File: src/rtl/dwt_pkg.sv
// Shared constants and types for the DWT block front end.
package dwt_pkg;

    localparam int BLK_DIM   = 8;
    localparam int BLK_PIX   = 64;
    localparam int IDX_W     = 6;
    localparam int PIX_W_DEF = 8;
    localparam int CNT_W     = 16;

    localparam logic [IDX_W-1:0] IDX_LAST = 6'd63;

    // One assembled block row at the default pixel width
    typedef logic [BLK_DIM*PIX_W_DEF-1:0] row_t;

    // Bit slot (counted from the LSB end) of raster pixel idx in a flat block; pixel 0 is the MSB lane
    function automatic logic [IDX_W-1:0] pix_slot(input logic [IDX_W-1:0] idx);
        return IDX_LAST - idx;
    endfunction

endpackage

File: src/rtl/dwt_blk_bank.sv
// dwt_blk_bank: one 8x8 pixel bank, written a pixel at a time, read as a flat block
// with row 0 / lane 0 in the most significant bits.
module dwt_blk_bank
    import dwt_pkg::*;
#(
    parameter int PIX_W = 8
) (
    input  logic                     clk,
    input  logic                     rst_n,
    input  logic                     clr,
    input  logic                     wr_en,
    input  logic [IDX_W-1:0]         wr_idx,
    input  logic [PIX_W-1:0]         wr_data,
    output logic [BLK_PIX*PIX_W-1:0] blk_data
);

    logic [BLK_PIX*PIX_W-1:0] data_r;
    logic [IDX_W-1:0]         slot_s;

    assign slot_s = pix_slot(wr_idx);

    // Pixel storage: clear wins over write, which never target the same bank together
    always_ff @(posedge clk or negedge rst_n) begin
        if (!rst_n) begin
            data_r <= '0;
        end else if (clr) begin
            data_r <= '0;
        end else if (wr_en) begin
            data_r[slot_s*PIX_W +: PIX_W] <= wr_data;
        end else begin
            data_r <= data_r;
        end
    end

    assign blk_data = data_r;

endmodule

File: src/rtl/dwt_block_loader.sv
// dwt_block_loader: assembles raster pixels into 8x8 blocks for the DWT stage inputs.
// Define DWT_LOADER_DOUBLE_BUF_EN for two ping-pong banks; the default build has one bank.
module dwt_block_loader
    import dwt_pkg::*;
#(
    parameter int PIX_W = 8
) (
    input  logic                 clk,
    input  logic                 rst_n,
    input  logic [PIX_W-1:0]     pix_in,
    input  logic                 pix_valid,
    output logic                 pix_ready,
    output logic [8*PIX_W-1:0]   row1,
    output logic [8*PIX_W-1:0]   row2,
    output logic [8*PIX_W-1:0]   row3,
    output logic [8*PIX_W-1:0]   row4,
    output logic [8*PIX_W-1:0]   row5,
    output logic [8*PIX_W-1:0]   row6,
    output logic [8*PIX_W-1:0]   row7,
    output logic [8*PIX_W-1:0]   row8,
    output logic                 blk_valid,
    input  logic                 blk_ready,
    output logic [CNT_W-1:0]     blk_cnt
);

    localparam int ROW_W  = BLK_DIM * PIX_W;
    localparam int BANK_W = BLK_PIX * PIX_W;

    logic [IDX_W-1:0]  fill_idx_r;
    logic              pix_ready_r;
    logic              blk_valid_r;
    logic [BANK_W-1:0] blk_r;
    logic [CNT_W-1:0]  blk_cnt_r;

    logic              accept_s;
    logic              fill_done_s;
    logic              handoff_s;
    logic              cand_full_s;
    logic              cand_fwd_s;
    logic              pix_ready_n_s;
    logic [BANK_W-1:0] cand_data_s;
    logic [BANK_W-1:0] blk_next_s;

    assign accept_s    = pix_valid && pix_ready_r;
    assign fill_done_s = accept_s && (fill_idx_r == IDX_LAST);
    assign handoff_s   = blk_valid_r && blk_ready;

`ifdef DWT_LOADER_DOUBLE_BUF_EN
    logic [1:0]        full_r;
    logic [1:0]        full_n_s;
    logic [1:0]        wr_s;
    logic [1:0]        clr_s;
    logic              fill_sel_r;
    logic              pres_sel_r;
    logic              fill_sel_n_s;
    logic              pres_sel_n_s;
    logic              other_sel_s;
    logic [BANK_W-1:0] bank_data_s [2];

    for (genvar b = 0; b < 2; b++) begin : g_bank
        dwt_blk_bank #(.PIX_W(PIX_W)) u_bank (
            .clk      (clk),
            .rst_n    (rst_n),
            .clr      (clr_s[b]),
            .wr_en    (wr_s[b]),
            .wr_idx   (fill_idx_r),
            .wr_data  (pix_in),
            .blk_data (bank_data_s[b])
        );
    end

    assign other_sel_s = ~pres_sel_r;

    // Bank flags, pointers and choice of the block to present after this edge
    always_comb begin
        full_n_s     = full_r;
        wr_s         = 2'b00;
        clr_s        = 2'b00;
        cand_full_s  = 1'b0;
        cand_fwd_s   = 1'b0;
        cand_data_s  = bank_data_s[pres_sel_r];
        fill_sel_n_s = fill_sel_r;
        pres_sel_n_s = pres_sel_r;
        if (handoff_s) begin
            full_n_s[pres_sel_r] = 1'b0;
            clr_s[pres_sel_r]    = 1'b1;
            pres_sel_n_s         = other_sel_s;
        end else begin
            pres_sel_n_s = pres_sel_r;
        end
        if (accept_s) begin
            wr_s[fill_sel_r] = 1'b1;
        end else begin
            wr_s = 2'b00;
        end
        if (fill_done_s) begin
            full_n_s[fill_sel_r] = 1'b1;
            fill_sel_n_s         = ~fill_sel_r;
        end else begin
            fill_sel_n_s = fill_sel_r;
        end
        // A bank completing on the handoff edge is forwarded so blk_valid never dips
        if (handoff_s) begin
            cand_data_s = bank_data_s[other_sel_s];
            cand_fwd_s  = fill_done_s && (fill_sel_r == other_sel_s);
            cand_full_s = full_r[other_sel_s] || cand_fwd_s;
        end else begin
            cand_full_s = full_r[pres_sel_r];
        end
        pix_ready_n_s = ~full_n_s[fill_sel_n_s];
    end

    // Bank flag and pointer registers
    always_ff @(posedge clk or negedge rst_n) begin
        if (!rst_n) begin
            full_r     <= 2'b00;
            fill_sel_r <= 1'b0;
            pres_sel_r <= 1'b0;
        end else begin
            full_r     <= full_n_s;
            fill_sel_r <= fill_sel_n_s;
            pres_sel_r <= pres_sel_n_s;
        end
    end
`else
    logic              full_r;
    logic              full_n_s;
    logic              wr_s;
    logic              clr_s;
    logic [BANK_W-1:0] bank_data_s;

    dwt_blk_bank #(.PIX_W(PIX_W)) u_bank (
        .clk      (clk),
        .rst_n    (rst_n),
        .clr      (clr_s),
        .wr_en    (wr_s),
        .wr_idx   (fill_idx_r),
        .wr_data  (pix_in),
        .blk_data (bank_data_s)
    );

    // Single bank: fill and handoff never coincide because pix_ready is low while full
    always_comb begin
        full_n_s    = full_r;
        wr_s        = accept_s;
        clr_s       = handoff_s;
        cand_fwd_s  = 1'b0;
        cand_full_s = 1'b0;
        cand_data_s = bank_data_s;
        if (handoff_s) begin
            full_n_s    = 1'b0;
            cand_full_s = 1'b0;
        end else if (fill_done_s) begin
            full_n_s    = 1'b1;
            cand_full_s = full_r;
        end else begin
            cand_full_s = full_r;
        end
        pix_ready_n_s = ~full_n_s;
    end

    // Bank flag register
    always_ff @(posedge clk or negedge rst_n) begin
        if (!rst_n) begin
            full_r <= 1'b0;
        end else begin
            full_r <= full_n_s;
        end
    end
`endif

    // Next presented block, with the last pixel bypassed when it lands this edge
    always_comb begin
        blk_next_s = cand_data_s;
        if (cand_fwd_s) begin
            blk_next_s[PIX_W-1:0] = pix_in;
        end else begin
            blk_next_s = cand_data_s;
        end
    end

    // Fill index, presentation registers and handoff counter
    always_ff @(posedge clk or negedge rst_n) begin
        if (!rst_n) begin
            fill_idx_r  <= '0;
            pix_ready_r <= 1'b0;
            blk_valid_r <= 1'b0;
            blk_r       <= '0;
            blk_cnt_r   <= 16'd0;
        end else begin
            pix_ready_r <= pix_ready_n_s;
            if (accept_s) begin
                fill_idx_r <= fill_idx_r + 6'd1;
            end
            if (handoff_s) begin
                blk_cnt_r <= blk_cnt_r + 16'd1;
            end
            if (!blk_valid_r || handoff_s) begin
                blk_valid_r <= cand_full_s;
                if (cand_full_s) begin
                    blk_r <= blk_next_s;
                end
            end
        end
    end

    assign pix_ready = pix_ready_r;
    assign blk_valid = blk_valid_r;
    assign blk_cnt   = blk_cnt_r;

    assign row1 = blk_r[7*ROW_W +: ROW_W];
    assign row2 = blk_r[6*ROW_W +: ROW_W];
    assign row3 = blk_r[5*ROW_W +: ROW_W];
    assign row4 = blk_r[4*ROW_W +: ROW_W];
    assign row5 = blk_r[3*ROW_W +: ROW_W];
    assign row6 = blk_r[2*ROW_W +: ROW_W];
    assign row7 = blk_r[1*ROW_W +: ROW_W];
    assign row8 = blk_r[0*ROW_W +: ROW_W];

endmodule

File: config.mk
export PLATFORM = ihp-sg13g2
export DESIGN_NAME = dwt_block_loader
export DESIGN_NICKNAME = d
export VERILOG_FILES = /design/src/rtl/dwt_pkg.sv /design/src/rtl/dwt_blk_bank.sv /design/src/rtl/dwt_block_loader.sv
export SDC_FILE = /design/constraint.sdc
export NUM_CORES = 2
export LEC_CHECK = 0
export BUFFER_PORTS_ARGS = -buffer_cell sg13g2_buf_2
export CORE_MARGIN = 22
export CORE_UTILIZATION = 52
export DETAILED_ROUTE_END_ITERATION = 6
export PLACE_DENSITY_LB_ADDON = 0.1
export SYNTH_ARGS = -nofsm -noshare
export SYNTH_HDL_FRONTEND = slang
export SYNTH_SLANG_ARGS = --single-unit
File: constraint.sdc
create_clock -name clk -period 1.2 [get_ports clk]
set_input_delay 0.06 -clock clk [delete_from_list [all_inputs] [get_ports clk]]
set_output_delay 0.06 -clock clk [all_outputs]
set_load 0.02 [all_outputs]
; Word-level counts from Yosys, hierarchy flattened
; Cells that the tools add are included.
[word_totals]
ff_bits = 1049
input_bits = 12
wordCells = 28
[classes]
add_sub_neg = 4
n_eq_ne = 1
shift = 2
mux = 6
n_bitwise = 1
n_reduce_logical = 7
[op_table]
columns = cell, n
row1 = 512-bit two-way mux, 2
row2 = 512-bit bitwise mux, 1
row3 = "8-bit by 34-bit variable shift with 512-bit output, first input constant", 1
row4 = 8-bit by 34-bit indexed part select with 512-bit output, 1
row5 = 9-bit negator with 34-bit output, 1
row6 = "16-bit by 1-bit adder with 16-bit output, second input constant", 1
row7 = "6-bit by 1-bit adder with 6-bit output, second input constant", 1
row8 = "6-bit equality test, second input constant", 1
row9 = "6-bit subtractor, first input constant", 1
row10 = 1-bit logical AND, 3
row11 = 1-bit two-way mux, 3
row12 = 2-bit AND reduction, 1
row13 = 2-bit nonzero test, 1
row14 = 1-bit logical NOT, 1
row15 = 1-bit logical OR, 1
row16 = 1-bit NOT, 1

; Longest topological paths before layout
[logic_depth]
word_depth = 6
mapped_depth = 9
ltp_nobuf = 4

; Cells and area by module
; A second synthesis with hierarchy kept.
[unflattened]
cells_unflattened = 3320
area_unflattened_um2 = 79209.4
[by_module_without_submodules]
columns = mod, n_inst, cells_per_inst, area_per_inst_um2, seq_area_each_um2
row1 = dwt_blk_bank, 1, 2154, 42424.3, 25082.3
row2 = dwt_block_loader, 1, 1166, 36785.1, 26307.0

; Worst setup path after synthesis
; No wires, ideal clock.
[synth_timing]
kind = flip-flop to flip-flop
from = reg fill_idx_r[3]
to = reg u_bank.data_r[10], in the netlist u_bank.blk_data[10]
setup_ps = 128
arrival_ps = 1054
slack_ps = 17
stages_incl_launch_ff = 9
path_buffers = 4
cell_sequence = dfrbpq_1 > buf_16 > and4_1 > buf_8 > xnor2_1 > buf_8 > nand4_1 > buf_4 > o21ai_1
[synth_via]
elab_chain_len = 6
[synth_rtl]
columns = item, line
row1 = from (decl), dwt_block_loader.sv:29  ; logic [IDX_W-1:0] fill_idx_r;
row2 = from (signal assigned), dwt_block_loader.sv:193  ; fill_idx_r <= fill_idx_r + 6'd1;
row3 = 6-bit subtractor (*), dwt_pkg.sv:17  ; return IDX_LAST - idx;
row4 = 9-bit negator with 34-bit output (*), dwt_blk_bank.sv:29  ; data_r[slot_s*PIX_W +: PIX_W] <= wr_data;
row5 = 8-bit by 34-bit indexed part select with 512-bit output / 8-bit by 34-bit variable shift with 512-bit output (equally long branches), dwt_blk_bank.sv:29
row6 = 512-bit bitwise mux (*), dwt_blk_bank.sv:29
row7 = 512-bit two-way mux (*), dwt_blk_bank.sv:28  ; end else if (wr_en) begin
row8 = 512-bit two-way mux (*), dwt_blk_bank.sv:26  ; end else if (clr) begin
row9 = "to (signal, indexed assignment)", dwt_blk_bank.sv:29
row10 = to (signal assigned), dwt_blk_bank.sv:31  ; data_r <= data_r;
row11 = to (decl), dwt_blk_bank.sv:17  ; logic [BLK_PIX*PIX_W-1:0] data_r;
; Every way passes the cells marked *; elsewhere a longest branch is shown, timed or not. The select of a mux whose other input is x is not followed.
; A chain may end at the register's enable or synchronous reset.

; Worst setup path in the final report
[layout_timing]
from = reg fill_idx_r[1]
to = reg u_bank.data_r[400], in the netlist u_bank.blk_data[400]
; The elaborated chain is that of the path after synthesis.

==> run_results.csv <==
group,metric,value,unit
setup_path,slowest_delay,210,ps
logic_synthesis,ys_ff_latch,1049,
sta,skew,13.1,ps
logic_synthesis,syn_nets,3400,
cells_and_area,nNetsFinal,4676,
pwr,p_per_area,1220,nW/um2
sta,relSlewSlack,85.0,%
cells_and_area,drive_gt1_share,37.1,%
logic_synthesis,synth.avg_cell_area,23.3,um2
cells_and_area,n_antenna_cell,0,
routing,drt-wirelength-per-cell,41.7,um
setup_path,cp.arrival,1710,ps
routing,vias,31600,
pwr,ir_drop,25500,uV
sta,tns,-55970,ps
sta,finalMaxSlewViolations,0,
setup_path,slowest_stage,"dfrbpq_2",
routing,drt_pass1_iterations,5,
setup_path,crit_fanout,6,
placement,place.detailed.hpwl,147000,um
logic_synthesis,synth_flop_cell,"dfrbpq_1",
clock_tree,numCtsBuffers,181,
sta,fmax,0.690,GHz
placement,postPlaceCellArea,89800,um2
logic_synthesis,ys_warn_count,1,
routing,drt_iter0_drc,1565,
cells_and_area,seq_area,51400,um2
cells_and_area,post-route-cell-area,106000,um2
global_routing,grt_pass1_vias,32900,
sta,hold_violations,0,
flow_run,drv_cap,0,
clock_tree,clk_latency,410,ps
routing,drtAntennaViolNets,0,
logic_synthesis,synth_cell_types,33,
run_status,violations,"max-fanout violations, negative setup slack",
logic_synthesis,ys_seq_area_share,65.0,%
setup_path,end_kind,"flop",
placement,pre_cts_ws,-281,ps
logic_synthesis,synth_area_leaders,"dfrbpq_1 65%, mux2_1 11%, a21o_1 4.8%",
routing,drc,0,
logic_synthesis,yosys.area.top_type,"dfrbpq_1",
sta,drv_fanout,1,
hold_path,worstHoldPathType,"primary input to flop",
routing,wl_metal2,102000,um
global_routing,antenna_found_initial,0,
setup_path,critPathKind,"flop to flop",
sta,setup_viol,504,
routing,routed_wl,195000,um
routing,vias_per_cell,6.76,
logic_synthesis,synth.most_common_cell,"dfrbpq_1",
setup_path,crit_chain,"buf_8 > nand3_1 > buf_4 > mux2_1 > nand4_1 > buf_8 > buf_2 > o21ai_1",
global_routing,track_usage,12.7,%
sta,period_share,121,%
placement,io_buffers,541,
routing,dr_wl_metal4,7510,um
floorplanning,die_w,434,um
cells_and_area,final_util,70.4,%
clock_tree,root_buffer,"buf_16",
global_routing,grt_pass1_wl,275000,um
sta,rsz0062_at_grt,"true",
floorplanning,dieArea,188000,um2
floorplanning,rows,102,
clock_tree,cts.sinks,1049,
logic_synthesis,netlist_area,79000,um2
run_status,status,"finished, violations left",
setup_path,critical_path_required,1460,ps
logic_synthesis,synth.cells.most_frequent,"1049 x dfrbpq_1, 482 x mux2_1, 301 x a21o_1, 256 x nor3_1, 239 x o21ai_1",
floorplanning,coreArea,150000,um2
cells_and_area,fill_cells,5948,
sta,worst_slack,-249,ps
sta,worst_pin_slew,377,ps
setup_path,crit_path_frequent_cell,"buf_8",
cells_and_area,syn2layout_area_growth,33.8,%
placement,gp_congestion,0.567,
logic_synthesis,synth.top_cell.area_share,65.0,%
global_routing,grt_max_degree,17,
cells_and_area,multi_input_area,25300,um2
clock_tree,cts_tree,"done",
routing,wl_metal3,85700,um
clock_tree,cts_buffer_depth,4,
logic_synthesis,syn_inst,3388,
clock_tree,clk_pin_slew_worst_paths,30,ps
floorplanning,io-pin-count,542,
setup_path,start_kind,"flop",
clock_tree,htreeDepth,5,
sta,finalCriticalPeriod,1450,ps
floorplanning,start_util,52.6,%
pwr,p_leak,3850,nW
floorplanning,dieHeight,434,um
floorplanning,tap_cells,0,
global_routing,overflow,0,
## logic make-up (layout without fill, tap and decap cells)
| family | count (synthesis) | in the layout | synth area share (%) |
|---|---|---|---|
| AND/OR/NAND/NOR | 781 | 781 | 8.92 |
| AO/OA/AOI/OAI | 600 | 600 | 8.32 |
| multiplexers | 482 | 482 | 11.1 |
| XOR/XNOR | 25 | 25 | 0.459 |
| buffers and inverters | 451 | 1731 | 6.22 |
| flip-flops | 1049 | 1049 | 65.0 |
## final timing paths
| check | from | end | slack [ps] | cells after the start |
|---|---|---|---|---|
| worst max-delay path | fill_idx_r[1]$_DFFE_PN0P_ | u_bank.blk_data[400]$_DFFE_PN0P_ | -250 | 8 |
| min in group asynchronous | rst_n | u_bank.blk_data[428]$_DFFE_PN0P_ | 110 | 2 |
| worst max register to register | fill_idx_r[1]$_DFFE_PN0P_ | u_bank.blk_data[400]$_DFFE_PN0P_ | -250 | 8 |
| worst min register to register | blk_cnt[15]$_DFFE_PN0P_ | blk_cnt[15]$_DFFE_PN0P_ | 270 | 1 |
| max in group asynchronous | rst_n | blk_r[154]$_DFFE_PN0P_ | 440 | 6 |
| worst min-delay path | pix_valid | fill_idx_r[2]$_DFFE_PN0P_ | 90 | 5 |
## layout make-up
cell class	count	area share, %
Clock buffer	186	7.98
Inverter	58	0.302
Timing Repair Buffer	1486	19.2
Clock inverter	1	0.00515
Multi-Input combinational cell	1888	23.9
Sequential cell	1049	48.6
## timing repair
item,4_1_cts,5_1_grt
pin swaps,200,282
setup buffers,64,63
cloned,0,0
hold buffers,9,0
setup endpoints to repair,755,573
resized for setup,428,317
hold endpoints to repair,25,0
## metrics by stage
step | instances | power [mW] | hold slack, ps
6_report | 4668 | 129 | 91.3
5_1_grt | 4668 | 132 | 50.3
4_1_cts | 4616 | 126 | 4.54
3_5_place_dp | 4358 | 90.7 | 272
3_3_place_gp | 4351 | 90.1 | 271
2_1_floorplan | 3388 | 77.9 | 157
## registers in the layout, summed over array words and instances, names as in the netlist
name and flops:
blk_r 512, blk_cnt 16, pix_ready 1, full_r 1, u_bank.blk_data 512, fill_idx_r 6, blk_valid 1
## report_power, final
part	internal, mW	switching, mW	total [mW]
clock	22.5	10.7	33.3
sequential	60.5	4.13	64.7
combinational	15.2	15.4	30.6
## routing by layer
metal,share of wire [%],vias to the layer above,track usage (%)
Metal3,44,829,20.5
Metal1,-,15300,-
Metal5,0.010,-,0
Metal2,52,15400,31.0
Metal4,3.9,6,0.484
## cell usage in the layout (no fill, tap or decap), types with 3 or more instances in the layout
master,n
nor2_2,52
nand2_2,36
nor2_1,12
nand2_1,97
mux2_1,482
nand2b_2,4
a21o_1,300
nor3_1,4
nand3b_1,12
and4_1,4
a221oi_1,8
buf_8,221
nor2b_2,5
a21oi_2,23
and2_1,11
nor4_2,20
nand3_1,189
xnor2_1,21
buf_4,131
or3_1,3
xor2_1,4
buf_2,684
dfrbpq_1,1041
or4_1,8
buf_16,282
nand4_1,53
o21ai_1,239
dfrbpq_2,8
a21oi_1,29
nor3_2,255
or2_2,4
dlygate4sd3_1,9
buf_1,345
inv_1,57
## worst max-delay path, delay by kind of cell, from the launching register on
kind,cells,cell delay [ps]
buffers and inverters,4,490
and+or+nand+nor,2,350
DFF,1,210
muxes,1,140
AOI/OAI and AO/OA,1,100
Power figures use the tool's default switching activity.
